## src/rtl/sdp_mem_stream_reader_pkg.sv

```systemverilog
// sdp_reader_pkg: shared types for the memory stream reader.
//   state_t : reader FSM states (IDLE -> RUN -> DRAIN -> IDLE)
package sdp_reader_pkg;

    typedef enum logic [1:0] {
        ST_IDLE  = 2'd0,
        ST_RUN   = 2'd1,
        ST_DRAIN = 2'd2
    } state_t;

endpackage

```

## src/rtl/sdp_mem_stream_reader_if.sv

```systemverilog
// sdp_mem_stream_reader_if: valid/ready output stream of the reader.
//   m_valid : beat valid              (master -> slave)
//   m_ready : downstream accept       (slave -> master)
//   m_data  : beat word               (master -> slave)
//   m_last  : final beat of transfer  (master -> slave)
interface sdp_mem_stream_reader_if #(
    parameter int DATA_WIDTH = 32
);
    logic                  m_valid;
    logic                  m_ready;
    logic [DATA_WIDTH-1:0] m_data;
    logic                  m_last;

    modport master (output m_valid, output m_data, output m_last, input m_ready);
    modport slave  (input m_valid, input m_data, input m_last, output m_ready);
endinterface

```

## src/rtl/sdp_mem_stream_reader_fifo.sv

```systemverilog
// stream_sync_fifo: single-clock FIFO with first-word fall-through output.
//   clk, rst_n : clock, asynchronous active-low reset (clears storage too)
//   wr_en/wr_data : push (ignored when full)
//   rd_en      : pop of the head word (ignored when empty)
//   rd_data    : head word, stable until popped
//   empty      : no words held
module stream_sync_fifo #(
    parameter int DEPTH      = 4,
    parameter int DATA_WIDTH = 33
)(
    input  logic                  clk,
    input  logic                  rst_n,
    input  logic                  wr_en,
    input  logic [DATA_WIDTH-1:0] wr_data,
    input  logic                  rd_en,
    output logic [DATA_WIDTH-1:0] rd_data,
    output logic                  empty
);
    localparam int PW = (DEPTH > 1) ? $clog2(DEPTH) : 1;
    localparam int CW = $clog2(DEPTH + 1);

    logic [DATA_WIDTH-1:0] mem [DEPTH];
    logic [PW-1:0]         wr_ptr;
    logic [PW-1:0]         rd_ptr;
    logic [CW-1:0]         count;
    logic                  full;
    logic                  do_wr;
    logic                  do_rd;

    assign full    = (count == CW'(DEPTH));
    assign empty   = (count == '0);
    assign do_wr   = wr_en && !full;
    assign do_rd   = rd_en && !empty;
    assign rd_data = mem[rd_ptr];

    always_ff @(posedge clk or negedge rst_n) begin
        if (!rst_n) begin
            for (int unsigned i = 0; i < DEPTH; i++) mem[i] <= '0;
            wr_ptr <= '0;
            rd_ptr <= '0;
            count  <= '0;
        end else begin
            if (do_wr) begin
                mem[wr_ptr] <= wr_data;
                wr_ptr      <= (wr_ptr == PW'(DEPTH - 1)) ? '0 : wr_ptr + PW'(1);
            end
            if (do_rd)
                rd_ptr <= (rd_ptr == PW'(DEPTH - 1)) ? '0 : rd_ptr + PW'(1);
            case ({do_wr, do_rd})
                2'b10:   count <= count + CW'(1);
                2'b01:   count <= count - CW'(1);
                default: count <= count;
            endcase
        end
    end
endmodule

```

## src/rtl/sdp_mem_stream_reader.sv

```systemverilog
// sdp_mem_stream_reader: reads length words starting at base_addr (wrapping
// at DEPTH) from a 2-cycle-latency memory and streams them out valid/ready.
//   clk, rst_n     : sole clock (also memory clkb), async active-low reset
//   start          : one-cycle request, ignored while busy
//   base_addr      : first word address
//   length         : word count 0..DEPTH (0 gives a bare done pulse)
//   busy, done     : transfer in progress / one-cycle completion pulse
//   mem_enb, mem_addrb, mem_doutb : memory read port
//   m              : output stream (m_valid, m_ready, m_data, m_last)
module sdp_mem_stream_reader
    import sdp_reader_pkg::*;
#(
    parameter int DEPTH       = 3,
    parameter int DATA_WIDTH  = 32,
    parameter int LATENCY     = 2,
    localparam int ADDR_WIDTH = $clog2(DEPTH)
)(
    input  logic                     clk,
    input  logic                     rst_n,
    input  logic                     start,
    input  logic [ADDR_WIDTH-1:0]    base_addr,
    input  logic [ADDR_WIDTH:0]      length,
    output logic                     busy,
    output logic                     done,
    output logic                     mem_enb,
    output logic [ADDR_WIDTH-1:0]    mem_addrb,
    input  logic [DATA_WIDTH-1:0]    mem_doutb,
    sdp_mem_stream_reader_if.master  m
);
    localparam int FIFO_DEPTH = LATENCY + 2;
    localparam int OW         = $clog2(FIFO_DEPTH + 1);
    localparam logic [ADDR_WIDTH:0] REM_ONE = {{ADDR_WIDTH{1'b0}}, 1'b1};

    if (LATENCY != 2) begin : g_bad_latency
        $fatal(1, "sdp_mem_stream_reader: only LATENCY=2 is supported");
    end

    state_t                state;
    logic [ADDR_WIDTH-1:0] addr;
    logic [ADDR_WIDTH:0]   remain;
    logic [OW-1:0]         outstanding;
    logic [LATENCY-1:0]    vld_sr;
    logic [LATENCY-1:0]    last_sr;
    logic                  issue;
    logic                  pop;
    logic                  fifo_empty;
    logic [DATA_WIDTH:0]   fifo_head;

    // Outstanding counts reads until their beat leaves the FIFO, so capping it
    // at FIFO_DEPTH makes FIFO overflow impossible.
    assign issue     = (state == ST_RUN) && (outstanding < OW'(FIFO_DEPTH));
    assign pop       = m.m_valid && m.m_ready;
    assign busy      = (state != ST_IDLE);
    assign mem_enb   = busy;
    assign mem_addrb = addr;

    always_ff @(posedge clk or negedge rst_n) begin
        if (!rst_n) begin
            state       <= ST_IDLE;
            addr        <= '0;
            remain      <= '0;
            outstanding <= '0;
            vld_sr      <= '0;
            last_sr     <= '0;
            done        <= 1'b0;
        end else begin
            done <= 1'b0;
            case (state)
                ST_IDLE: begin
                    if (start) begin
                        if (length != '0) begin
                            addr   <= base_addr;
                            remain <= length;
                            state  <= ST_RUN;
                        end else begin
                            done <= 1'b1;
                        end
                    end
                end
                ST_RUN: begin
                    if (issue) begin
                        addr   <= (addr == ADDR_WIDTH'(DEPTH - 1)) ? '0 : addr + ADDR_WIDTH'(1);
                        remain <= remain - REM_ONE;
                        if (remain == REM_ONE) state <= ST_DRAIN;
                    end
                end
                ST_DRAIN: begin
                    if (pop && fifo_head[DATA_WIDTH]) begin
                        state <= ST_IDLE;
                        done  <= 1'b1;
                    end
                end
                default: state <= ST_IDLE;
            endcase

            case ({issue, pop})
                2'b10:   outstanding <= outstanding + OW'(1);
                2'b01:   outstanding <= outstanding - OW'(1);
                default: outstanding <= outstanding;
            endcase

            // The last flag rides alongside the read through the latency pipe.
            vld_sr  <= {vld_sr[LATENCY-2:0], issue};
            last_sr <= {last_sr[LATENCY-2:0], issue && (remain == REM_ONE)};
        end
    end

    stream_sync_fifo #(
        .DEPTH      (FIFO_DEPTH),
        .DATA_WIDTH (DATA_WIDTH + 1)
    ) u_fifo (
        .clk     (clk),
        .rst_n   (rst_n),
        .wr_en   (vld_sr[LATENCY-1]),
        .wr_data ({last_sr[LATENCY-1], mem_doutb}),
        .rd_en   (m.m_ready),
        .rd_data (fifo_head),
        .empty   (fifo_empty)
    );

    assign m.m_valid = !fifo_empty;
    assign m.m_data  = fifo_head[DATA_WIDTH-1:0];
    assign m.m_last  = !fifo_empty && fifo_head[DATA_WIDTH];
endmodule

```

## src/flat_wrapper.sv

```systemverilog
// flat-port wrapper written by rule: the top's interface ports become plain ports
module sdp_mem_stream_reader_flat import sdp_reader_pkg::*;
#(
    parameter int DEPTH       = 3,
    parameter int DATA_WIDTH  = 32,
    parameter int LATENCY     = 2,
    localparam int ADDR_WIDTH = $clog2(DEPTH)
)
  (clk, rst_n, start, base_addr, length, busy, done, mem_enb, mem_addrb, mem_doutb, m_m_valid, m_m_data, m_m_last, m_m_ready);
  sdp_mem_stream_reader_if #(.DATA_WIDTH(DATA_WIDTH)) m_i ();
  input  logic clk;
  input  logic rst_n;
  input  logic start;
  input  logic [ADDR_WIDTH-1:0] base_addr;
  input  logic [ADDR_WIDTH:0] length;
  output logic busy;
  output logic done;
  output logic mem_enb;
  output logic [ADDR_WIDTH-1:0] mem_addrb;
  input  logic [DATA_WIDTH-1:0] mem_doutb;
  output wire logic [$bits(m_i.m_valid)-1:0] m_m_valid;
  output wire logic [$bits(m_i.m_data)-1:0] m_m_data;
  output wire logic [$bits(m_i.m_last)-1:0] m_m_last;
  input wire logic [$bits(m_i.m_ready)-1:0] m_m_ready;
  assign m_m_valid = m_i.m_valid;
  assign m_m_data = m_i.m_data;
  assign m_m_last = m_i.m_last;
  assign m_i.m_ready = m_m_ready;
  sdp_mem_stream_reader #(.DEPTH(DEPTH), .DATA_WIDTH(DATA_WIDTH), .LATENCY(LATENCY)) u_core (.clk(clk), .rst_n(rst_n), .start(start), .base_addr(base_addr), .length(length), .busy(busy), .done(done), .mem_enb(mem_enb), .mem_addrb(mem_addrb), .mem_doutb(mem_doutb), .m(m_i));
endmodule
```

## config.mk

```make
export PLATFORM = ihp-sg13g2
export DESIGN_NAME = sdp_mem_stream_reader_flat
export DESIGN_NICKNAME = d
export VERILOG_FILES = /design/src/rtl/sdp_mem_stream_reader_pkg.sv /design/src/rtl/sdp_mem_stream_reader_if.sv /design/src/rtl/sdp_mem_stream_reader_fifo.sv /design/src/rtl/sdp_mem_stream_reader.sv /design/src/flat_wrapper.sv
export SDC_FILE = /design/constraint.sdc
export NUM_CORES = 1
export LEC_CHECK = 0
export BUFFER_PORTS_ARGS = -buffer_cell sg13g2_buf_2
export CAP_MARGIN = 20
export CORE_AREA = 18 18 138 230
export DETAILED_ROUTE_END_ITERATION = 8
export DIE_AREA = 0 0 156 248
export PLACE_DENSITY = 0.75
export SYNTH_ARGS = -nofsm -noshare
export SYNTH_HDL_FRONTEND = slang
export SYNTH_SLANG_ARGS = --single-unit
```

## constraint.sdc

```tcl
create_clock -name clk -period 1.3 [get_ports clk]
set_input_delay 0.065 -clock clk [delete_from_list [all_inputs] [get_ports clk]]
set_output_delay 0.065 -clock clk [all_outputs]
set_load 0.05 [all_outputs]
```

Word level (Yosys, flattened, before mapping)
Index checks and enable logic that the tools add are counted.
Widths: inputs -> output; s select.
{ "word_totals": {"reg_bits": 154, "latchBits": 0, "mem_bits_rw": 0, "romBits": 0, "input_bits": 41, "mem_count": 0} }
{ "classes": {"n_addsub": 8, "n_mul": 0, "n_div": 0, "n_lt_le_gt_ge": 4, "n_eq_ne": 16, "n_shift": 0, "muxes": 29, "n_bitwise": 2, "reduce_logical": 18} }
{ "ops": {"columns": ["op", "count"], "rows": [
  ["$bwmux 132", 1],
  ["$mux 33", 3],
  ["$bmux 33 s2", 1],
  ["$demux 33 s2", 1],
  ["$mux 2", 11],
  ["$pmux 3 s2", 3],
  ["$eq 2x2->1 const B", 6],
  ["$mux 3", 3],
  ["$sub 3x1->3 const B", 3],
  ["$reduce_bool 2->1", 4],
  ["$logic_and 1x1->1", 7],
  ["$add 2x1->2 const B", 3],
  ["$add 3x1->3 const B", 2],
  ["$eq 2x1->1 const B", 3],
  ["$ge 3x3->1 const B", 2],
  ["$ne 2x1->1 const B", 3],
  ["$not 2->3", 2],
  ["$pmux 2 s3", 1],
  ["$reduce_and 5->1", 1],
  ["$ne 2x2->1 const B", 2],
  ["$pmux 2 s2", 1],
  ["$reduce_and 4->1", 1],
  ["$eq 3x1->1 const B", 1],
  ["$eq 3x3->1 const B", 1],
  ["8 further kinds", 11]
]} }

Longest topological paths before layout
Gate-level depths: netlist of the first run.
{ "depth": {"depth_word": 7, "ltp_mapped": 7, "ltp_nobuf": 5} }

Hierarchy
Synthesis of the first run repeated with hierarchy kept, for this count alone.
{ "hier_totals": {"hier_cells": 447, "area_unflattened_um2": 12927.4} }
{ "by_module_without_submodules": {"columns": ["module", "instances", "cells_each", "area_per_inst_um2"], "rows": [
  ["stream_sync_fifo", 1, 370, 11594.0],
  ["sdp_mem_stream_reader", 1, 77, 1333.4]
]} }

Worst setup path after synthesis of the first run
Ideal clock, no wire load.
{ "synth_path": {"kind": "flip-flop to flip-flop", "start": "reg u_core.u_fifo.count[0]", "end": "reg u_core.outstanding[1]", "setup_time_ns": 0.123, "t_arrival_ns": 0.925, "required_time_ns": 1.177, "setup_slack_ns": 0.253, "stages_incl_launch_ff": 8, "path_cell_list": "dfrbpq_1 -> buf_16 -> or3_1 -> buf_4 -> and2_1 -> buf_8 -> mux2_1 -> xnor2_1"} }
{ "synth_between": {"elab_chain_len": 5, "elab_cells_between_ends": 7} }
{ "synth_lines": {"columns": ["item", "line_no", "rtl"], "rows": [
  ["start: declaration", "sdp_mem_stream_reader_fifo.sv:25", "logic [CW-1:0] count;"],
  ["start signal: assignment", "sdp_mem_stream_reader_fifo.sv:50", "2'b10: count <= count + CW'(1);"],
  ["start signal: assignment", "sdp_mem_stream_reader_fifo.sv:51", "2'b01: count <= count - CW'(1);"],
  ["start signal: assignment", "sdp_mem_stream_reader_fifo.sv:52", "default: count <= count;"],
  ["$logic_not 3->1 (*)", "sdp_mem_stream_reader_fifo.sv:31", "assign empty = (count == '0);"],
  ["$logic_not 1->1 (*)", "sdp_mem_stream_reader.sv:121", "assign m.m_valid = !fifo_empty;"],
  ["via m_m_valid", "flat_wrapper.sv:21", "output wire logic [$bits(m_i.m_valid)-1:0] m_m_valid;"],
  ["$logic_and 1x1->1 (*)", "sdp_mem_stream_reader.sv:52", "assign pop = m.m_valid && m.m_ready;"],
  ["$eq 2x1->1 / $eq 2x2->1 (equally long branches)", "sdp_mem_stream_reader.sv:96", "case ({issue, pop})"],
  ["$pmux 3 s2 / $reduce_bool 2->1 (equally long branches)", null, null],
  ["end signal: assignment", "sdp_mem_stream_reader.sv:97", "2'b10: outstanding <= outstanding + OW'(1);"],
  ["end signal: assignment", "sdp_mem_stream_reader.sv:98", "2'b01: outstanding <= outstanding - OW'(1);"],
  ["end signal: assignment", "sdp_mem_stream_reader.sv:99", "default: outstanding <= outstanding;"],
  ["end: declaration", "sdp_mem_stream_reader.sv:41", "logic [OW-1:0] outstanding;"]
]} }
Mark *: on every way through the listed nets, which the timed path passes. The rest lies on a longest branch.
A chain may end at the register's enable or synchronous reset.

Worst setup path after layout of the first run
{ "layout_path": {"start": "reg u_core.u_fifo.rd_ptr[0]", "end": "out m_m_data[30]"} }
{ "layout_between": {"elab_chain_len": 4} }
{ "layout_lines": {"columns": ["item", "line_no", "rtl"], "rows": [
  ["start: declaration", "sdp_mem_stream_reader_fifo.sv:24", "logic [PW-1:0] rd_ptr;"],
  ["start signal: assignment", "sdp_mem_stream_reader_fifo.sv:48", "rd_ptr <= (rd_ptr == PW'(DEPTH - 1)) ? '0 : rd_ptr + PW'(1);"],
  ["$not 2->3 (not written as such)", "sdp_mem_stream_reader_fifo.sv:34", "assign rd_data = mem[rd_ptr];"],
  ["$bmux 33 s2", "sdp_mem_stream_reader_fifo.sv:34", null],
  ["$mux 33 (not written as such) (2 in a row)", "sdp_mem_stream_reader_fifo.sv:34", null],
  ["end: declaration", "flat_wrapper.sv:22", "output wire logic [$bits(m_i.m_data)-1:0] m_m_data;"]
]} }
No other way between the ends. The select of a mux whose other input is x is not followed.

==> results.tsv, run 1 <==
metric	value	unit
status	finished, violations left	
crit_fanout	8	
hold_class	in -> reg	
slew-limit-headroom	89.7	%
final_layout_size_suffix_gt1_share	25.4	%
core_area	24800	µm²
n_antenna_cell	0	
wl_metal2	12200	µm
portBuffers	79	
wl_per_cell	32.7	µm
min_period	1.23	ns
hold_viol	0	
fin_crit_sh	94.5	%
worstHoldPathCells	3	
cts_root_buf	buf_8	
grt_max_degree	17	
die_h	248	µm
placed_cell_area	13600	µm²
cp-start-kind	register	
cp_common_cell	buf_8	
yosys_warnings	1	
num_io_pins	80	
place_congestion	0.517	
p_per_area	776	nW/µm²
start_util	52.3	%
end_kind	primary output	
drv_fanout	1	
synth_area	13000	µm²
setup_tns	0	ns
synth.distinct_cells	35	
rsz0062_at_grt	false	
vias	4356	
tapCellCount	0	
failed_checks	max-fanout violations	
insertion_delay	0.37	ns
r2r_slack	0.10	ns
grt.total_usage	7.70	%
slowest_delay	0.25	ns
fin_nets	707	
drt-pass1-iter-count	4	
via_per_inst	6.50	
seq_area_frac_synth	58.1	%
htree_levels	5	
worstPathRequired	1.24	ns
layout_commonest_cell	dfrbpq_1	
fin_worst_skew	0.00819	ns
design_area	15900	µm²
route.metal3.wl	9370	µm
dp_hpwl	15700	µm
max_slew.worst_pin.slew	0.258	ns
dr_wl_metal4	336	µm
arrival	1.16	ns
cts_tree	done	
grt_pass1_vias	4908	
netlist_instances	451	
grt_first_pass_wirelength	33800	µm
finalSetupViolations	0	
crit_family	buffers and inverters	
first_iter_violations	225	
clock_sinks	154	
row_count	55	
report.final.slew_viol_count	0	
final_util	64.1	%
antenna_left	0	
final_cell_mix	dfrbpq_1, mux2_1, buf_2	
path_clk_slew	0.03	ns
drv_cap	0	
design.die.area	38700	µm²
drc_errors	0	
wl	21900	µm
crit_path_cell_trace	buf_8 -> buf_8 -> mux4_1 -> buf_2	
overflow	0	
synth_area_per_cell	28.8	µm²
slowest_stage	mux4_1	
rr_worst_depth	6	
area_delta_synth_final	22.7	%
cp.depth	4	
syn-num-nets	492	
crit_buf_inv	3	
cts_made_buffers	49	
antenna_found_initial	0	
top_layer_used	Metal4	
leakagePower	709	nW
path_class	reg -> out	
clock.fmax	814	MHz
synth_seq_cells	154	
ir_drop	8.06	mV
cts-root-to-sink-buffers	3	
chipWidth	156	µm
## sequential cells by signal, indices dropped and copies added (netlist names)
signal / flops
u_core.remain: 3
u_core.vld_sr: 2
u_core.mem_addrb: 2
u_core.outstanding: 3
u_core.done: 1
u_core.state: 2
u_core.u_fifo.mem: 132
u_core.u_fifo.count: 3
u_core.last_sr: 2
u_core.u_fifo.wr_ptr: 2
u_core.u_fifo.rd_ptr: 2
## synth_stat cells (all sizes together)
cell type / number / area [µm²]
a21o: 4 / 50.8
buf: 33 / 795
and4: 1 / 14.5
nand3b: 4 / 50.8
dfrbpq: 154 / 7540
nor2b: 2 / 21.8
or2: 1 / 9.07
nand2b: 6 / 54.4
nor2: 8 / 65.3
a221oi: 1 / 14.5
xor2: 1 / 14.5
nand2: 9 / 68.9
or3: 1 / 12.7
xnor2: 5 / 72.6
mux2: 135 / 2450
a21oi: 7 / 68.9
o21ai: 7 / 63.5
mux4: 33 / 1260
nand3: 12 / 109
a22oi: 3 / 32.5
and2: 2 / 18.1
inv: 10 / 61.7
nor4: 3 / 32.7
nor3: 9 / 103
## power by group
group / switching (mW) / total (mW) / internal (mW)
sequential: 0.0920 / 6.61 / 6.52
combinational: 0.253 / 0.493 / 0.240
clock: 1.61 / 5.27 / 3.66
total: 1.96 / 12.4 / 10.4
## kinds of logic (layout without fill, tap and decap cells)
group | count (synthesis) | in the layout | share of synthesized area, %
DFF | 154 | 154 | 58.1
muxes | 168 | 168 | 28.5
AOI/OAI and AO/OA | 22 | 22 | 1.77
xor gates and xnor gates | 6 | 6 | 0.671
buffers and inverters | 43 | 262 | 6.59
and+or+nand+nor | 58 | 58 | 4.32
## layer usage
layer	vias to the layer above	GRT usage, %
Metal5	-	0
Metal4	0	0.0462
Metal3	53	11.9
Metal2	2054	19.6
Metal1	2249	-
## path summary, 6_finish.rpt
| path | startpoint | to |
|---|---|---|
| worst max-delay path | u_core.u_fifo.rd_ptr[0] | m_m_data[30] |
| worst min-delay path | m_m_ready | u_core.u_fifo.rd_ptr[0] |
| worst max register to register | u_core.u_fifo.count[1] | u_core.u_fifo.mem[93] |
| worst min register to register | u_core.vld_sr[0] | u_core.vld_sr[1] |
| max in group asynchronous | rst_n | u_core.u_fifo.mem[45] |
| min in group asynchronous | rst_n | u_core.u_fifo.mem[102] |
## tightest hold or removal path, cell delays in order
cell	delay [ns]
buf_2	0.06
and2_1	0.16
xor2_1	0.09
## per-stage QoR
stage          cells  power (mW)  hold slack [ns]  setup slack (ns)
2_1_floorplan    451        6.85            0.162             0.253
5_1_grt          670        12.7           0.0471           0.00490
6_report         670        12.4           0.0584            0.0713
3_5_place_dp     566        7.07            0.190             0.118
3_3_place_gp     566        7.05            0.186             0.140
4_1_cts          661        12.4           0.0549           0.00325
## cell type report
cell class | count | area (µm²)
clock buffers | 49 | 1500
clock inverters | 6 | 32.7
fillers | 1094 | 8910
inverters | 10 | 61.7
multi-input cells | 254 | 4580
flip-flops and latches | 154 | 7550
repair buffers | 197 | 2210
## timing repair
item / in CTS / in global routing
hold endpoints to repair: 136 / 0
resized for setup: 8 / 7
gates cloned: 0 / 0
setup endpoints to repair: 31 / 29
hold buffers: 40 / 0
setup buffers: 0 / 9
(Power assumes the default switching activity.)
==> inputs of run 2 (changes only) <==
--- a/config.mk
+++ b/config.mk
@@ -5,12 +5,14 @@
 export SDC_FILE = /design/constraint.sdc
 export NUM_CORES = 1
 export LEC_CHECK = 0
+export ABC_AREA = 1
 export BUFFER_PORTS_ARGS = -buffer_cell sg13g2_buf_2
 export CAP_MARGIN = 20
-export CORE_AREA = 18 18 138 230
+export CORE_AREA = 18 18 139 232
 export DETAILED_ROUTE_END_ITERATION = 8
-export DIE_AREA = 0 0 156 248
-export PLACE_DENSITY = 0.75
+export DIE_AREA = 0 0 157 250
+export MAX_ROUTING_LAYER = Metal4
+export PLACE_DENSITY = 0.76
 export SYNTH_ARGS = -nofsm -noshare
 export SYNTH_HDL_FRONTEND = slang
 export SYNTH_SLANG_ARGS = --single-unit
==> run 2 against run 1 <==
Synthesized area is 2.6% higher. Final area rose by 6.6%. First-iteration DRC count is 65% higher. Worst setup slack lost 0.071 ns. Via count increased by 41%. Sequential cell count is the same. Synthesized cell count rose by 73%. The run still ends with max-fanout violations unresolved. Largest power group unchanged. Routed wire length rose by 17%. Total power shrank 8.5%. Critical path type unchanged. Register-to-register slack is essentially flat. Sequential power fell by 12%.
==> results.tsv, run 2 <==
metric	value	unit
status	finished, violations left	
failed_checks	max-fanout violations	
tapCellCount	0	
slew-limit-headroom	90.0	%
dp_hpwl	18100	µm
drc_errors	0	
yosysMostFrequentCell	nand2_1	
design_area	17000	µm²
portBuffers	79	
p_per_area	667	nW/µm²
cp-start-kind	register	
grt_first_pass_wirelength	39700	µm
clock_sinks	154	
core_area	25500	µm²
grt-busiest-layer	Metal2	
synth_top_area_share	56.6	%
worstPathRequired	1.24	ns
netlist_instances	778	
antenna_left	0	
grt.total_usage	12.2	%
seq_area_frac_synth	56.6	%
synth_area	13300	µm²
fin_nets	1052	
placed_cell_area	14000	µm²
die_h	250	µm
final_layout_size_suffix_gt1_share	23.2	%
chipWidth	157	µm
grt_pass1_vias	6113	
vias	6147	
layout_commonest_cell	nand2_1	
fin_worst_skew	0.0141	ns
finalSetupViolations	0	
antenna_found_initial	0	
insertion_delay	0.38	ns
via_per_inst	6.06	
synth_seq_cells	154	
overflow	0	
final_cell_mix	nand2_1, dfrbpq_1, o21ai_1	
path_class	reg -> out	
end_kind	primary output	
start_util	52.2	%
drv_fanout	1	
num_io_pins	80	
wl	25600	µm
ys.flop_type	dfrbpq_1	
largest_reg_flops	132	
yosysTopAreaCell	dfrbpq_1	
hold_viol	0	
area_delta_synth_final	27.5	%
grt_max_degree	17	
top_register	u_core.u_fifo.mem	
hold_class	reg -> reg	
synth_area_per_cell	17.1	µm²
ir_drop	19.9	mV
synth_common_cells	nand2_1, dfrbpq_1, o21ai_1	
wl_per_cell	25.2	µm
path_clk_slew	0.03	ns
synth.distinct_cells	25	
cts_root_buf	buf_8	
fin_cells	1015	
row_count	56	
max_slew.worst_pin.slew	0.251	ns
synth_area_leaders	dfrbpq_1, nand2_1, o21ai_1	
clock.fmax	770	MHz
min_period	1.30	ns
cts_made_buffers	49	
metal3_usage	11.9	%
cts_tree	done	
nFillCells	1185	
cts-root-to-sink-buffers	3	
leakagePower	704	nW
drt-pass1-iter-count	5	
place_congestion	0.611	
gr-usage-metal2	24.6	%
report.final.slew_viol_count	0	
fin_crit_sh	100	%
arrival	1.23	ns
first_iter_violations	371	
syn-num-nets	819	
yosys_warnings	1	
n_antenna_cell	0	
timing.hold.ws	0.190	ns
drv_cap	0	
placed_cells	916	
htree_levels	5	
rsz0062_at_grt	true	
gr-usage-metal4	0.0915	%
crit_fanout	8	
design.die.area	39300	µm²
-- run 2: changes by cell type in the layout (fill, tap and decap cells not counted), sizes merged, moves of 4 or more --
| cell | before | now |
|---|---|---|
| mux2 | 135 | 0 |
| a22oi | 3 | 32 |
| nand3b | 4 | 0 |
| inv | 16 | 56 |
| buf | 206 | 247 |
| nor3 | 9 | 0 |
| o21ai | 7 | 145 |
| mux4 | 33 | 0 |
| a21oi | 7 | 72 |
| nand2 | 9 | 226 |
-- run 2: power breakdown --
part / internal, mW / total [mW] / switching, mW
logic: 0.116 / 0.247 / 0.130
clock network: 3.66 / 5.26 / 1.60
registers: 5.82 / 5.82 / 0.00127
total: 9.59 / 11.3 / 1.73
-- run 2: cell type report --
| cell class | count | area (µm²) | area share [%] |
|---|---|---|---|
| Sequential cell | 154 | 7550 | 44.4 |
| Multi-Input combinational cell | 518 | 4580 | 27.0 |
| Timing Repair Buffer | 238 | 3020 | 17.8 |
| Clock buffer | 49 | 1500 | 8.85 |
| Inverter | 50 | 294 | 1.73 |
| Clock inverter | 6 | 32.7 | 0.192 |
-- run 2: repair_timing --
action / 4_1_cts / 5_1_grt
pin swaps: 12 / 25
hold buffers: 41 / 0
gates resized for setup: 60 / 77
setup endpoints to repair: 33 / 70
setup buffers: 1 / 3
hold endpoints to repair: 139 / 0
-- run 2: worst paths after layout --
| kind | start | to | slack (ns) | cells after the start |
|---|---|---|---|---|
| worst max register to register | u_core.u_fifo.count[1] | u_core.u_fifo.mem[7] | 0.09 | 6 |
| worst min register to register | u_core.vld_sr[0] | u_core.vld_sr[1] | 0.19 | 0 |
| max in group asynchronous | rst_n | u_core.u_fifo.mem[2] | 0.44 | 5 |
| worst min-delay path | u_core.vld_sr[0] | u_core.vld_sr[1] | 0.19 | 0 |
| worst max-delay path | u_core.u_fifo.rd_ptr[0] | m_m_data[2] | 0.0005 | 5 |
| min in group asynchronous | rst_n | u_core.state[1] | 0.31 | 2 |
-- run 2: cell families (layout without fill, tap and decap cells) --
family	Yosys count	after routing	share of synthesized area (%)
AND/OR/NAND/NOR	260	260	15.6
flip-flops	154	154	56.6
AO/OA/AOI/OAI	250	250	17.6
buffers and inverters	106	343	9.32
XOR/XNOR	8	8	0.872
-- run 2: through the flow --
step | utilization (%) | power, mW | worst slack [ns] | TNS (ns)
2_1_floorplan | - | 5.90 | 0.289 | 0
3_3_place_gp | 54.9 | 6.03 | 0.141 | 0
3_5_place_dp | 54.9 | 6.04 | 0.0769 | 0
4_1_cts | 64.8 | 11.4 | -0.0296 | -0.109
5_1_grt | 66.6 | 11.6 | -0.0935 | -1.23
6_report | 66.6 | 11.3 | 0.000483 | 0
-- run 2: layer usage --
layer   vias to the layer above  wire length (µm)
Metal1                     3174                 -
Metal2                     2794             14800
Metal3                      179              9640
Metal4                        0              1120
Metal5                        -                 0
-- run 2: critical path, cell delays in order (launching register included) --
cell and delay, ns:
dfrbpq_2 0.25, buf_8 0.13, buf_8 0.08, a21oi_1 0.06
a22oi_1 0.19, buf_8 0.15
==> inputs of run 3 (changes only) <==
--- a/config.mk
+++ b/config.mk
@@ -7,12 +7,11 @@
 export LEC_CHECK = 0
 export ABC_AREA = 1
 export BUFFER_PORTS_ARGS = -buffer_cell sg13g2_buf_2
-export CAP_MARGIN = 20
-export CORE_AREA = 18 18 139 232
+export CORE_AREA = 18 18 150 250
 export DETAILED_ROUTE_END_ITERATION = 8
-export DIE_AREA = 0 0 157 250
+export DIE_AREA = 0 0 168 268
 export MAX_ROUTING_LAYER = Metal4
-export PLACE_DENSITY = 0.76
+export PLACE_DENSITY = 0.65
 export SYNTH_ARGS = -nofsm -noshare
 export SYNTH_HDL_FRONTEND = slang
 export SYNTH_SLANG_ARGS = --single-unit
==> run 3 against run 2 <==
The flow still finishes with violations (max-fanout violations). Via count down 0.81%. Critical path depth unchanged. Sequential share of layout area down 0.35 points. Clock power about the same. Clock skew down 0.0068 ns. Worst setup slack better by 0.046 ns. Final cell count up 0.30%. Clock-buffer cell count unchanged. Global-route usage down 1.5 points. Sequential cell count unchanged. Highest routed layer unchanged.
==> results.tsv, run 3 (synthesized netlist as in run 2, its figures left out) <==
metric	value	unit
chipWidth	168	µm
rsz0062_at_grt	true	
failed_checks	max-fanout violations	
place_congestion	0.601	
drc_errors	0	
slowest_stage	dfrbpq_2	
dp_hpwl	18900	µm
arrival	1.19	ns
wl_metal2	15100	µm
final_util	56.4	%
end_kind	primary output	
antenna_left	0	
largest_reg_flops	132	
path_clk_slew	0.03	ns
row_count	61	
min_period	1.25	ns
status	finished, violations left	
area_delta_synth_final	28.5	%
grt_max_degree	17	
grt_pass1_vias	6047	
final_layout_size_suffix_gt1_share	22.4	%
crit_path_cell_trace	buf_8 -> buf_8 -> a21oi_1 -> a22oi_1 -> buf_8	
core_area	30300	µm²
first_iter_violations	348	
wl_per_cell	25.3	µm
htree_levels	5	
grt_first_pass_wirelength	39900	µm
n_antenna_cell	0	
clock_sinks	154	
drv_fanout	1	
finalSetupViolations	0	
fin_cells	1018	
fin_nets	1055	
fin_crit_sh	96.4	%
nFillCells	1622	
route.metal3.wl	9930	µm
design.die.area	45000	µm²
path_class	reg -> out	
clock.fmax	798	MHz
ir_drop	13.7	mV
crit_fanout	8	
leakagePower	985	nW
worstPathRequired	1.24	ns
tapCellCount	0	
layout_commonest_cell	nand2_1	
portBuffers	79	
dr_wl_metal4	788	µm
slowest_delay	0.22	ns
slew-limit-headroom	90.4	%
num_io_pins	80	
hold_class	in -> async	
cp_common_cell	buf_8	
drt-pass1-iter-count	4	
start_util	43.9	%
cts_tree	done	
via_per_inst	5.99	
cts_made_buffers	49	
top_register	u_core.u_fifo.mem	
wl	25800	µm
vias	6097	
cts_root_buf	buf_8	
die_h	268	µm
antenna_found_initial	0	
cts-root-to-sink-buffers	3	
hold_viol	0	
drv_cap	0	
insertion_delay	0.37	ns
fin_worst_skew	0.00733	ns
placed_cells	914	
report.final.slew_viol_count	0	
p_per_area	661	nW/µm²
top_layer_used	Metal4	
overflow	0	
cp-start-kind	register	
max_slew.worst_pin.slew	0.241	ns
final_cell_mix	nand2_1, dfrbpq_1, o21ai_1	
grt.total_usage	10.7	%
[run 3: cell count changes in the layout (fill, tap and decap cells not counted), moves of 3 or more]
cell | before | now
nand2_1 | 191 | 188
buf_16 | 16 | 19
buf_4 | 8 | 12
buf_1 | 68 | 82
nand2_2 | 35 | 38
buf_2 | 77 | 60
[run 3: routing by layer]
metal,up-vias,GRT usage (%)
Metal4,0,0
Metal1,3184,-
Metal2,2782,21.9
Metal5,-,-
Metal3,131,10.4
[run 3: worst paths after layout]
check	startpoint	endpoint	slack (ns)	cells after the start
max	u_core.u_fifo.rd_ptr[0]	m_m_data[22]	0.05	5
min	rst_n	u_core.u_fifo.count[1]	0.14	2
max reg2reg	u_core.u_fifo.count[0]	u_core.u_fifo.mem[88]	0.10	6
min reg2reg	u_core.last_sr[0]	u_core.last_sr[1]	0.19	0
max in group asynchronous	rst_n	u_core.u_fifo.mem[129]	0.82	3
min in group clk	u_core.last_sr[0]	u_core.last_sr[1]	0.19	0
[run 3: worst max-delay path, delay by kind of cell, from the launching register on]
| kind | cells | cell delay, ns |
|---|---|---|
| flip-flops | 1 | 0.22 |
| buffers and inverters | 3 | 0.34 |
| AO/OA/AOI/OAI | 2 | 0.26 |
[run 3: stage by stage]
stage	total power [mW]	area, µm²	hold WS [ns]	setup slack (ns)	TNS [ns]
3_3_place_gp	6.04	13900	0.185	0.189	0
4_1_cts	11.4	16400	0.133	-0.0254	-0.0399
5_1_grt	11.6	17100	0.146	-0.0405	-0.318
3_5_place_dp	6.04	13900	0.186	0.135	0
2_1_floorplan	5.90	13300	0.162	0.289	0
6_report	11.3	17100	0.140	0.0464	0
[run 3: power breakdown]
group / internal [mW] / total, mW / switching [mW]
sequential: 5.82 / 5.82 / 0.00109
combinational: 0.115 / 0.245 / 0.131
clock: 3.66 / 5.25 / 1.59
[run 3: cell type report]
type / instances / area, µm² / area share, %
Timing Repair Buffer: 241 / 3150 / 18.4
Sequential cell: 154 / 7550 / 44.1
Multi-Input combinational cell: 518 / 4600 / 26.9
Inverter: 50 / 287 / 1.67
Clock inverter: 6 / 32.7 / 0.191
Clock buffer: 49 / 1500 / 8.79
[run 3: timing repair]
| action | in CTS | in global routing |
|---|---|---|
| setup buffers | 0 | 10 |
| hold buffers | 40 | 0 |
| gates cloned | 0 | 0 |
| gates resized for setup | 66 | 87 |
| setup endpoints to repair | 33 | 34 |
| pin swaps | 6 | 19 |
| endpoints found under the hold margin | 137 | 0 |
